### config.mk
export PLATFORM = asap7
export DESIGN_NAME = cache_mem_arbiter
export DESIGN_NICKNAME = d
export VERILOG_FILES = /design/src/rtl/cache_pkg.sv /design/src/rtl/cpu_types_pkg.sv /design/src/rtl/cache_mem_arbiter.sv
export SDC_FILE = /design/constraint.sdc
export NUM_CORES = 1
export LEC_CHECK = 0
export BUFFER_PORTS_ARGS = -buffer_cell BUFx4_ASAP7_75t_R
export CAP_MARGIN = 25
export CORE_MARGIN = 2
export CORE_UTILIZATION = 32
export CORNER = BC
export DETAILED_ROUTE_END_ITERATION = 10
export PLACE_DENSITY = 0.95
export SYNTH_ARGS = -nofsm -noshare
export SYNTH_HDL_FRONTEND = slang
export SYNTH_SLANG_ARGS = --single-unit
export TNS_END_PERCENT = 100
### constraint.sdc
# times in ps, capacitances in fF
create_clock -name CLK -period 255 [get_ports CLK]
set_clock_uncertainty 5 [all_clocks]
set_input_delay 12.75 -clock CLK [delete_from_list [all_inputs] [get_ports CLK]]
set_output_delay 12.75 -clock CLK [all_outputs]
set_load 0.5 [all_outputs]
### src/rtl/cache_pkg.sv
`default_nettype none
// ============================================================================
// cache_pkg : controller state types for the icache, dcache and RAM arbiter
// Rev 1.0
// ============================================================================
package cache_pkg;

    typedef enum logic [1:0] {
        I_IDLE  = 2'd0,
        I_FETCH = 2'd1
    } istate_t;

    typedef enum logic [2:0] {
        D_IDLE   = 3'd0,
        D_WB1    = 3'd1,
        D_WB2    = 3'd2,
        D_LOAD1  = 3'd3,
        D_LOAD2  = 3'd4,
        D_FLUSH  = 3'd5,
        D_HALT   = 3'd6
    } dstate_t;

    typedef enum logic [1:0] {
        ARB_IDLE = 2'd0,
        ARB_IGNT = 2'd1,
        ARB_DGNT = 2'd2
    } arb_state_t;

endpackage
`default_nettype wire

### src/rtl/cpu_types_pkg.sv
`default_nettype none
// ============================================================================
// cpu_types_pkg : shared CPU datapath and memory-interface types
// Rev 1.0
// ============================================================================
package cpu_types_pkg;

    typedef logic [31:0] word_t;

    typedef enum logic [1:0] {
        FREE   = 2'd0,
        BUSY   = 2'd1,
        ACCESS = 2'd2,
        ERROR  = 2'd3
    } ramstate_t;

endpackage
`default_nettype wire

### src/rtl/cache_mem_arbiter.sv
`default_nettype none
// ============================================================================
// cache_mem_arbiter : shares one RAM port between icache and dcache, dcache
//                     priority, block-locked dcache grant, icache anti-starvation
// Rev 1.0
// ============================================================================
module cache_mem_arbiter
    import cpu_types_pkg::*;
    import cache_pkg::*;
#(
    parameter int DBLK_WORDS = 2,
    parameter int STARVE_MAX = 4
) (
    input  logic      CLK,
    input  logic      nRST,
    input  logic      iREN,
    input  word_t     iaddr,
    output logic      iwait,
    output word_t     iload,
    input  logic      dREN,
    input  logic      dWEN,
    input  word_t     daddr,
    input  word_t     dstore,
    output logic      dwait,
    output word_t     dload,
    output logic      ramREN,
    output logic      ramWEN,
    output word_t     ramaddr,
    output word_t     ramstore,
    input  word_t     ramload,
    input  ramstate_t ramstate
);

    localparam int WCW = (DBLK_WORDS > 1) ? $clog2(DBLK_WORDS) : 1;
    localparam int SCW = $clog2(STARVE_MAX + 1);
    localparam logic [WCW-1:0] c_LAST_WORD  = WCW'(DBLK_WORDS - 1);
    localparam logic [SCW-1:0] c_STARVE_MAX = SCW'(STARVE_MAX);

    arb_state_t     r_state;
    logic [WCW-1:0] r_word_cnt;
    logic [SCW-1:0] r_starve_cnt;

    logic w_dreq;
    logic w_access;
    logic w_istarved;

    assign w_dreq     = dREN | dWEN;
    assign w_access   = (ramstate == ACCESS);
    assign w_istarved = iREN && (r_starve_cnt == c_STARVE_MAX);

    always_ff @(posedge CLK or negedge nRST) begin
        if (!nRST) begin
            r_state      <= ARB_IDLE;
            r_word_cnt   <= '0;
            r_starve_cnt <= '0;
        end else begin
            case (r_state)
                ARB_IDLE: begin
                    if (w_dreq && !w_istarved)
                        r_state <= ARB_DGNT;
                    else if (iREN)
                        r_state <= ARB_IGNT;
                end
                ARB_IGNT: begin
                    if (w_access) begin
                        r_state      <= ARB_IDLE;
                        r_starve_cnt <= '0;
                    end else if (!iREN) begin
                        r_state <= ARB_IDLE;
                    end
                end
                ARB_DGNT: begin
                    if (w_access) begin
                        if (r_word_cnt == c_LAST_WORD) begin
                            r_state    <= ARB_IDLE;
                            r_word_cnt <= '0;
                            // Only full blocks that overlapped a pending fetch count
                            if (iREN && (r_starve_cnt != c_STARVE_MAX))
                                r_starve_cnt <= r_starve_cnt + 1'b1;
                        end else begin
                            r_word_cnt <= r_word_cnt + 1'b1;
                        end
                    end else if (!w_dreq) begin
                        r_state    <= ARB_IDLE;
                        r_word_cnt <= '0;
                    end
                end
                default: r_state <= ARB_IDLE;
            endcase
        end
    end

    always_comb begin
        ramREN   = 1'b0;
        ramWEN   = 1'b0;
        ramaddr  = '0;
        ramstore = '0;
        iwait    = 1'b1;
        dwait    = 1'b1;
        case (r_state)
            ARB_IGNT: begin
                ramREN  = iREN;
                ramaddr = iaddr;
                iwait   = !w_access;
            end
            ARB_DGNT: begin
                ramWEN   = dWEN;
                ramREN   = dREN & !dWEN;
                ramaddr  = daddr;
                ramstore = dstore;
                dwait    = !w_access;
            end
            default: ;
        endcase
    end

    assign iload = ramload;
    assign dload = ramload;

endmodule
`default_nettype wire

==> impl_metrics.env, run 1 <==
export IMPL_fin_crit_ps=222.5
export IMPL_die_height_um=11.73
export IMPL_top_level_ports=267
export IMPL_grt_overflow_total=0
export IMPL_worstPathRequired_ps=237
export IMPL_hp_class="in -> async"
export IMPL_synth_cells=194
export IMPL_postCtsResizedCells=0
export IMPL_critPathArrivalTime_ps=205
export IMPL_p_seq_frac=0.115
export IMPL_slew_headroom=0.7648
export IMPL_p_int_uw=480.7
export IMPL_vias=2284
export IMPL_nets=434
export IMPL_wl_um=961
export IMPL_tns_ps=0
export IMPL_clk_insertion_delay_late_ps=27
export IMPL_grt_pass1_wl_um=1329
export IMPL_post_route_cell_area_um2=33.01
export IMPL_clockBufferDepth=2
export IMPL_routabilityCongestion=0.5543
export IMPL_layout_common_cells="170 x BUFx4, 35 x AND3x1, 32 x AO22x1"
export IMPL_drv_cap=0
export IMPL_cts_sinks=6
export IMPL_n_antenna_cell=0
export IMPL_path_clk_slew_ps=10
export IMPL_fp_dieArea_um2=137.5
export IMPL_initial_utilization=0.3295
export IMPL_layout_cells_most_common="BUFx4"
export IMPL_grt_total_usage=0.07877
export IMPL_r2r_worst_path_cells=3
export IMPL_cts_tree="done"
export IMPL_syn_area_um2=19.10
export IMPL_fmax_mhz=4495
export IMPL_core_region_area_um2=57.97
export IMPL_ys_ff_latch=6
export IMPL_syn_avg_cell_area_um2=0.09845
export IMPL_hpwl_um=857.5
export IMPL_yosysWarnings=1
export IMPL_worst_slew_pin_slew_ps=75.27
export IMPL_std_cell_rows=28
export IMPL_slew_violations=0
export IMPL_vias_per_cell=6.470
export IMPL_area_delta_synth_final_pct=72.82
export IMPL_p_leak_nw=20.66
export IMPL_cts_root_buf="BUFx2"
export IMPL_p_switching_uw=255.3
export IMPL_criticalPathCategory="reg -> out"
export IMPL_rsz0062_at_grt="false"
export IMPL_finalCritPeriodShare=0.8724
export IMPL_dpl_instance_area_um2=32.64
export IMPL_place_ws_ps=62.49
export IMPL_startpoint_type="register"
export IMPL_status="finished, final reports clean"
export IMPL_fin_ws_ps=32.54
export IMPL_drt_iter0_drc=108
export IMPL_power_uw=736.0
export IMPL_grt_max_degree=37
export IMPL_r2r_start="r_state[0]"
export IMPL_io_buffers=170
export IMPL_die_width_um=11.73
export IMPL_routedWlPerCell_um=2.722
export IMPL_setup_worst_path_end_class="output pin"
export IMPL_sw_frac_of_total=0.3468
export IMPL_r2r_end="r_starve_cnt[2]"
export IMPL_irDropWorstVdd_v=0.005066
export IMPL_setup_viol=0
export IMPL_pwr_share_clk=0.040
export IMPL_cts_inserted_buffers=3
export IMPL_drive_gt1_frac=0.6498
export IMPL_finalHoldViolCount=0
export IMPL_grt_pass1_vias=2132
export IMPL_p_per_area_nw_per_um2=22300
export IMPL_p_comb_frac=0.846
export IMPL_first_pass_iters=3
export IMPL_ctsHoldBuffers=2
export IMPL_drc=0
export IMPL_ant_nets=0
export IMPL_h_tree_depth=1
export IMPL_synthDistinctLibCells=22
export IMPL_utilization=0.5694
export IMPL_seq_area_frac_synth=0.1191
export IMPL_post_cts_setup_buffers=0
export IMPL_r2r_slack_ps=61
export IMPL_crit_fanout=34
==> area by class of cell <==
type | count | area [µm²]
clock buffers | 3 | 0.2187
fillers | 318 | 24.96
inverters | 10 | 0.4957
multi-input cells | 98 | 10.45
flip-flops and latches | 6 | 2.274
well taps | 56 | 1.633
tie cells | 6 | 0.2624
repair buffers | 174 | 17.67
==> per-layer routing <==
layer	global-route usage	wire, µm	vias up	share of wire
M1	-	-	834	-
M2	0.1408	291	1038	0.30
M3	0.1263	345	245	0.36
M4	0.07009	208	131	0.22
M5	0.05344	107	36	0.11
M6	0.008174	8	0	0.0083
M7	0	0	-	0
==> state kept, by name, summed over array words and instances, names as in the netlist <==
signal	count
r_state	2
r_starve_cnt	3
r_word_cnt	1
==> Yosys cell counts <==
master	count	share of area
NAND2x1	3	0.014
BUFx6f	1	0.0076
OA211x2	5	0.031
DFFASRHQNx1	6	0.12
AO32x1	1	0.0061
TIEHIx1	1	0.0023
BUFx2	78	0.30
AO21x1	2	0.0092
OR4x1	3	0.016
OR3x1	1	0.0046
OAI21x1	1	0.0061
AND3x1	35	0.16
AND2x2	3	0.014
AND5x1	1	0.0061
AND4x1	4	0.021
AO221x1	1	0.0076
INVx1	8	0.018
AND4x2	1	0.0061
OR2x2	1	0.0046
OA21x2	4	0.021
AO22x1	32	0.22
INVx3	2	0.0076
==> worst max-delay path: stages, from the launching register on <==
cell and delay (ps):
DFFASRHQNx1 65, INVx1 14, AND2x2 36, AO22x1 32, BUFx4 19
==> worst max path at each step <==
stage                    start              end  slack [ps]  cells past startpoint
finish              r_state[0]      ramaddr[27]          33                      4
global route        r_state[0]      ramaddr[27]          27                      4
global placement    r_state[0]  r_starve_cnt[2]          66                      3
floorplan           r_state[1]  r_starve_cnt[2]          90                      5
detailed placement  r_state[0]  r_starve_cnt[2]          62                      3
CTS                 r_state[0]           ramREN          37                      4
==> per-stage QoR <==
stage	hold WS (ps)	std cells
3_3_place_gp	10.50	348
3_5_place_dp	10.80	348
6_report	4.023	353
4_1_cts	3.893	353
5_1_grt	3.810	353
2_1_floorplan	-9.154	199
==> power by group through the flow <==
stage / clock network [mW] / logic (mW) / registers (mW)
final: 0.0292 / 0.622 / 0.0844
after detailed placement: 0 / 0.628 / 0.0851
after global placement: 0 / 0.623 / 0.0842
after floorplan: 0 / 0.325 / 0.0780
after CTS: 0.0293 / 0.630 / 0.0846
after global routing: 0.0310 / 0.652 / 0.0863
==> kinds of logic after synthesis <==
group	share of synthesized area
AND/OR/NAND/NOR	0.2466
buffers and inverters	0.3313
flip-flops	0.1191
other	0.002290
AO/OA/AOI/OAI	0.3008
Note: power is estimated with default switching activity, not from simulation.
==> inputs of run 2 (changes only) <==
CORE_UTILIZATION = 27   (was 32)
PLACE_DENSITY = 0.89   (was 0.95)
RECOVER_POWER = 50   (was unset)
clock period = 200 ps   (was 255 ps; I/O delays follow)
==> run 2 against run 1 <==
  * Core utilization decreased by 6.7 points
  * Clock-buffer cell count unchanged
  * Cell area grew 2.6%
  * Critical path type unchanged
  * Largest power group unchanged
==> impl_metrics.env, run 2 (same netlist as run 1, synthesis figures left out) <==
export IMPL_status="finished, final reports clean"
export IMPL_largest_register="r_starve_cnt"
export IMPL_worst_slew_pin_slew_ps=48.91
export IMPL_vias=2319
export IMPL_grt_pass1_wl_um=1324
export IMPL_vias_per_cell=6.388
export IMPL_first_pass_iters=3
export IMPL_fin_crit_ps=191.3
export IMPL_clk_insertion_delay_late_ps=27
export IMPL_grt_max_degree=35
export IMPL_std_cell_rows=30
export IMPL_initial_utilization=0.2836
export IMPL_cts_sinks=6
export IMPL_cts_tree="done"
export IMPL_wl_m4_um=189
export IMPL_path_clk_slew_ps=10
export IMPL_fmax_mhz=5228
export IMPL_layout_common_cells="170 x BUFx4, 35 x AND3x1, 32 x AO22x1"
export IMPL_area_delta_synth_final_pct=77.33
export IMPL_hp_class="in -> async"
export IMPL_slew_violations=0
export IMPL_cts_inserted_buffers=3
export IMPL_power_uw=981.5
export IMPL_startpoint_type="register"
export IMPL_drive_gt1_frac=0.6568
export IMPL_largest_reg_flops=3
export IMPL_die_width_um=12.41
export IMPL_r2r_end="r_starve_cnt[2]"
export IMPL_largestRegisters="r_starve_cnt: 3 flops, r_state: 2 flops, r_word_cnt: 1 flops"
export IMPL_grt_overflow_total=0
export IMPL_ant_nets=0
export IMPL_top_level_ports=267
export IMPL_n_antenna_cell=0
export IMPL_r2r_start="r_state[0]"
export IMPL_worstPathRequired_ps=185
export IMPL_p_leak_nw=21.45
export IMPL_wl_um=954
export IMPL_finalHoldViolCount=0
export IMPL_r2r_worst_path_cells=4
export IMPL_nets=440
export IMPL_dpl_instance_area_um2=32.99
export IMPL_route_m3_wl_um=351
export IMPL_cpPeakStageDelay_ps=55
export IMPL_io_buffers=170
export IMPL_cts_root_buf="BUFx2"
export IMPL_p_per_area_nw_per_um2=28980
export IMPL_rsz0062_at_grt="false"
export IMPL_grt_total_usage=0.07004
export IMPL_clockBufferDepth=2
export IMPL_grt_pass1_vias=2138
export IMPL_hpwl_um=856.1
export IMPL_criticalPathCategory="reg -> out"
export IMPL_cp_cell_sequence="INVx1 -> AND2x4 -> AO22x1 -> BUFx4"
export IMPL_critPathArrivalTime_ps=176
export IMPL_post_route_cell_area_um2=33.87
export IMPL_slowest_stage="DFFASRHQNx1"
export IMPL_routabilityCongestion=0.5419
export IMPL_core_region_area_um2=67.36
export IMPL_die_height_um=12.41
export IMPL_drv_cap=0
export IMPL_wl_m2_um=283
export IMPL_setup_viol=0
export IMPL_h_tree_depth=1
export IMPL_drc=0
export IMPL_fp_dieArea_um2=154.0
export IMPL_finalCritPeriodShare=0.9564
export IMPL_setup_worst_path_end_class="output pin"
export IMPL_routedWlPerCell_um=2.628
export IMPL_layout_cells_most_common="BUFx4"
export IMPL_slew_headroom=0.8472
export IMPL_tns_ps=0
export IMPL_r2r_slack_ps=21
export IMPL_irDropWorstVdd_v=0.006209
export IMPL_drt_iter0_drc=68
export IMPL_crit_fanout=34
-- run 2: timing repair --
item | in CTS | in global routing
pin swaps | 0 | 0
endpoints found under the setup margin | 33 | 20
setup buffers | 1 | 2
hold buffers | 2 | 1
hold endpoints to repair | 6 | 2
gates resized for setup | 2 | 0
-- run 2: cell type report --
cell class / count / area, µm²
Multi-Input combinational cell: 98 / 10.57
Sequential cell: 6 / 2.274
Inverter: 10 / 0.4957
Tie cell: 6 / 0.2624
Timing Repair Buffer: 180 / 18.30
Tap cell: 60 / 1.750
Clock buffer: 3 / 0.2187
Fill cell: 346 / 33.49
-- run 2: report_power, final --
| group | internal [mW] | leakage, nW | switching (mW) | total, mW |
|---|---|---|---|---|
| logic | 0.550 | 20.6 | 0.290 | 0.840 |
| registers | 0.0767 | 0.713 | 0.0271 | 0.104 |
| clock network | 0.0199 | 0.130 | 0.0174 | 0.0373 |
-- run 2: worst max path at each step --
stage | startpoint | end | slack, ps
6_report | r_state[0] | ramaddr[12] | 9
4_1_cts | r_state[1] | ramaddr[12] | 7
2_1_floorplan | r_state[1] | r_starve_cnt[2] | 35
5_1_grt | r_state[0] | ramaddr[10] | 2
3_3_place_gp | r_state[1] | ramaddr[28] | 23
3_5_place_dp | r_state[1] | ramaddr[12] | 19
-- run 2: critical path: cells and delay by family (launching register included) --
family	cells	cell delay, ps
buffers and inverters	2	33
and+or+nand+nor	1	24
AOI/OAI and AO/OA	1	28
DFF	1	55
-- run 2: metrics by stage --
step / util / hold WS [ps] / worst slack, ps / std cells
floorplan: - / -11.90 / 34.67 / 199
global placement: 0.4898 / 7.643 / 22.88 / 354
detailed placement: 0.4898 / 7.860 / 19.16 / 354
CTS: 0.4983 / 0.8669 / 6.699 / 360
global route: 0.5028 / 11.32 / 1.859 / 363
finish: 0.5028 / 11.93 / 8.724 / 363
-- run 2: per-layer routing --
metal / vias up / track usage / part of all wire
M2: 1058 / 0.1260 / 0.30
M7: - / 0 / 0
M1: 846 / - / -
M5: 29 / 0.04854 / 0.12
M6: 0 / 0.009697 / 0.012
M4: 144 / 0.05285 / 0.20
M3: 242 / 0.1171 / 0.37
==> inputs of run 3 (changes only) <==
CORE_MARGIN = 2.5   (was 2)
==> run 3 against run 2 <==
  * Die area is 17% higher
  * Cell area is 1.3% lower
  * Cell count is 1.4% lower
  * Worst setup slack worse by 1.6 ps
  * Register-to-register slack better by 8 ps
  * Critical path depth is 1 higher
  * Sequential share of layout area is 0.091 points higher
  * Non-clock buffer count is 5 lower
==> impl_metrics.env, run 3 (same netlist as run 1, synthesis figures left out) <==
export IMPL_wl_um=1060
export IMPL_instances_no_fill=358
export IMPL_die_width_um=13.41
export IMPL_layout_cells_most_common="BUFx4"
export IMPL_p_int_uw=627.5
export IMPL_drc=0
export IMPL_setup_viol=0
export IMPL_h_tree_depth=1
export IMPL_slew_headroom=0.8192
export IMPL_pwr_share_clk=0.038
export IMPL_cts_root_buf="BUFx2"
export IMPL_r2r_slack_ps=29
export IMPL_r2r_end="r_starve_cnt[2]"
export IMPL_grt_max_degree=35
export IMPL_area_delta_synth_final_pct=74.96
export IMPL_cpPeakStageDelay_ps=53
export IMPL_largestRegisters="r_starve_cnt: 3 flops, r_state: 2 flops, r_word_cnt: 1 flops"
export IMPL_slew_violations=0
export IMPL_ant_nets=0
export IMPL_std_cell_rows=30
export IMPL_grt_total_usage=0.06781
export IMPL_cts_inserted_buffers=3
export IMPL_largest_register="r_starve_cnt"
export IMPL_fp_dieArea_um2=179.8
export IMPL_cts_tree="done"
export IMPL_grt_pass1_vias=2184
export IMPL_drv_cap=0
export IMPL_slowest_stage="DFFASRHQNx1"
export IMPL_cp_cell_sequence="INVx3 -> AND2x4 -> BUFx6f -> AO22x1 -> BUFx4"
export IMPL_worstPathRequired_ps=185
export IMPL_p_leak_nw=20.99
export IMPL_wl_m2_um=303
export IMPL_fin_crit_ps=192.9
export IMPL_tns_ps=0
export IMPL_cts_sinks=6
export IMPL_die_height_um=13.41
export IMPL_p_seq_frac=0.110
export IMPL_p_per_area_nw_per_um2=28730
export IMPL_n_antenna_cell=0
export IMPL_r2r_worst_path_cells=5
export IMPL_first_pass_iters=2
export IMPL_irDropWorstVdd_v=0.006630
export IMPL_post_cts_setup_buffers=0
export IMPL_grt_pass1_wl_um=1472
export IMPL_criticalPathCategory="reg -> out"
export IMPL_r2r_start="r_state[1]"
export IMPL_rsz0062_at_grt="false"
export IMPL_cpLargestDelayFamily="flip-flops"
export IMPL_core_region_area_um2=67.80
export IMPL_io_buffers=170
export IMPL_power_uw=960.1
export IMPL_setup_worst_path_end_class="output pin"
export IMPL_finalHoldViolCount=0
export IMPL_path_clk_slew_ps=9
export IMPL_clockBufferDepth=2
export IMPL_post_route_cell_area_um2=33.42
export IMPL_nets=435
export IMPL_largest_reg_flops=3
export IMPL_crit_fanout=23
export IMPL_fin_ws_ps=7.110
export IMPL_critPathArrivalTime_ps=178
export IMPL_initial_utilization=0.2817
export IMPL_layout_common_cells="170 x BUFx4, 35 x AND3x1, 32 x AO22x1"
export IMPL_sw_frac_of_total=0.3464
export IMPL_finalCritPeriodShare=0.9644
export IMPL_worst_slew_pin_slew_ps=57.84
export IMPL_clk_insertion_delay_late_ps=27
export IMPL_wl_m4_um=258
export IMPL_dpl_instance_area_um2=32.91
export IMPL_routabilityCongestion=0.5238
export IMPL_status="finished, final reports clean"
export IMPL_route_m3_wl_um=372
export IMPL_grt_overflow_total=0
export IMPL_place_ws_ps=28.54
export IMPL_drt_iter0_drc=51
export IMPL_vias=2296
export IMPL_drive_gt1_frac=0.6510
export IMPL_p_switching_uw=332.5
export IMPL_fmax_mhz=5184
export IMPL_p_comb_frac=0.852
export IMPL_top_level_ports=267
export IMPL_dp_cells=353
export IMPL_hpwl_um=958.4
export IMPL_hp_class="in -> async"
export IMPL_vias_per_cell=6.413
export IMPL_startpoint_type="register"
export IMPL_crit_buf_inv=3
export IMPL_routedWlPerCell_um=2.961
-- run 3: cell count changes in the layout (fill, tap and decap cells not counted) --
cell / before / now
BUFx2: 6 / 5
BUFx3: 5 / 1
BUFx4f: 0 / 1
BUFx6f: 2 / 1
-- run 3: timing repair --
item                       in CTS  in global routing
hold endpoints to repair        6                  0
hold buffers                    2                  0
setup endpoints to repair       6                 17
resized for setup               2                  1
-- run 3: final cells by class --
cell class / instances / area, µm²
inverters: 10 / 0.4957
multi-input cells: 98 / 10.57
tie cells: 6 / 0.2624
clock buffers: 3 / 0.2187
fillers: 373 / 34.38
repair buffers: 175 / 17.85
flip-flops and latches: 6 / 2.274
well taps: 60 / 1.750
-- run 3: per-layer routing --
layer | GRT usage | part of all wire | vias to the layer above
M7 | 0 | 0 | -
M6 | 0.008152 | 0.011 | 0
M5 | 0.04523 | 0.11 | 33
M4 | 0.07332 | 0.24 | 136
M3 | 0.1066 | 0.35 | 234
M2 | 0.1120 | 0.29 | 1057
M1 | - | - | 836
-- run 3: tightest hold or removal path: cells and delay by family --
kind | cells | cell delay [ps]
buffers and inverters | 3 | 44
-- run 3: worst max path at each step --
stage               start               to  slack [ps]  cells past startpoint
6_report       r_state[1]       ramaddr[0]           7                      5
5_1_grt        r_state[1]       ramaddr[0]         0.2                      5
4_1_cts        r_state[1]      ramstore[9]           5                      4
3_5_place_dp   r_state[0]           ramREN          29                      4
3_3_place_gp   r_state[0]           ramREN          32                      4
2_1_floorplan  r_state[1]  r_starve_cnt[2]          35                      5
-- run 3: metrics by stage --
step	hold slack (ps)	utilization
finish	0.7489	0.4929
global route	0.9727	0.4929
CTS	1.165	0.4925
detailed placement	8.081	0.4854
global placement	7.663	0.4854
floorplan	-11.90	-
-- run 3: power groups by stage --
| stage | registers, mW | logic (mW) | clock network [mW] |
|---|---|---|---|
| global placement | 0.105 | 0.813 | 0 |
| floorplan | 0.0995 | 0.415 | 0 |
| CTS | 0.106 | 0.829 | 0.0369 |
| finish | 0.106 | 0.818 | 0.0365 |
| detailed placement | 0.106 | 0.821 | 0 |
| global route | 0.108 | 0.859 | 0.0388 |
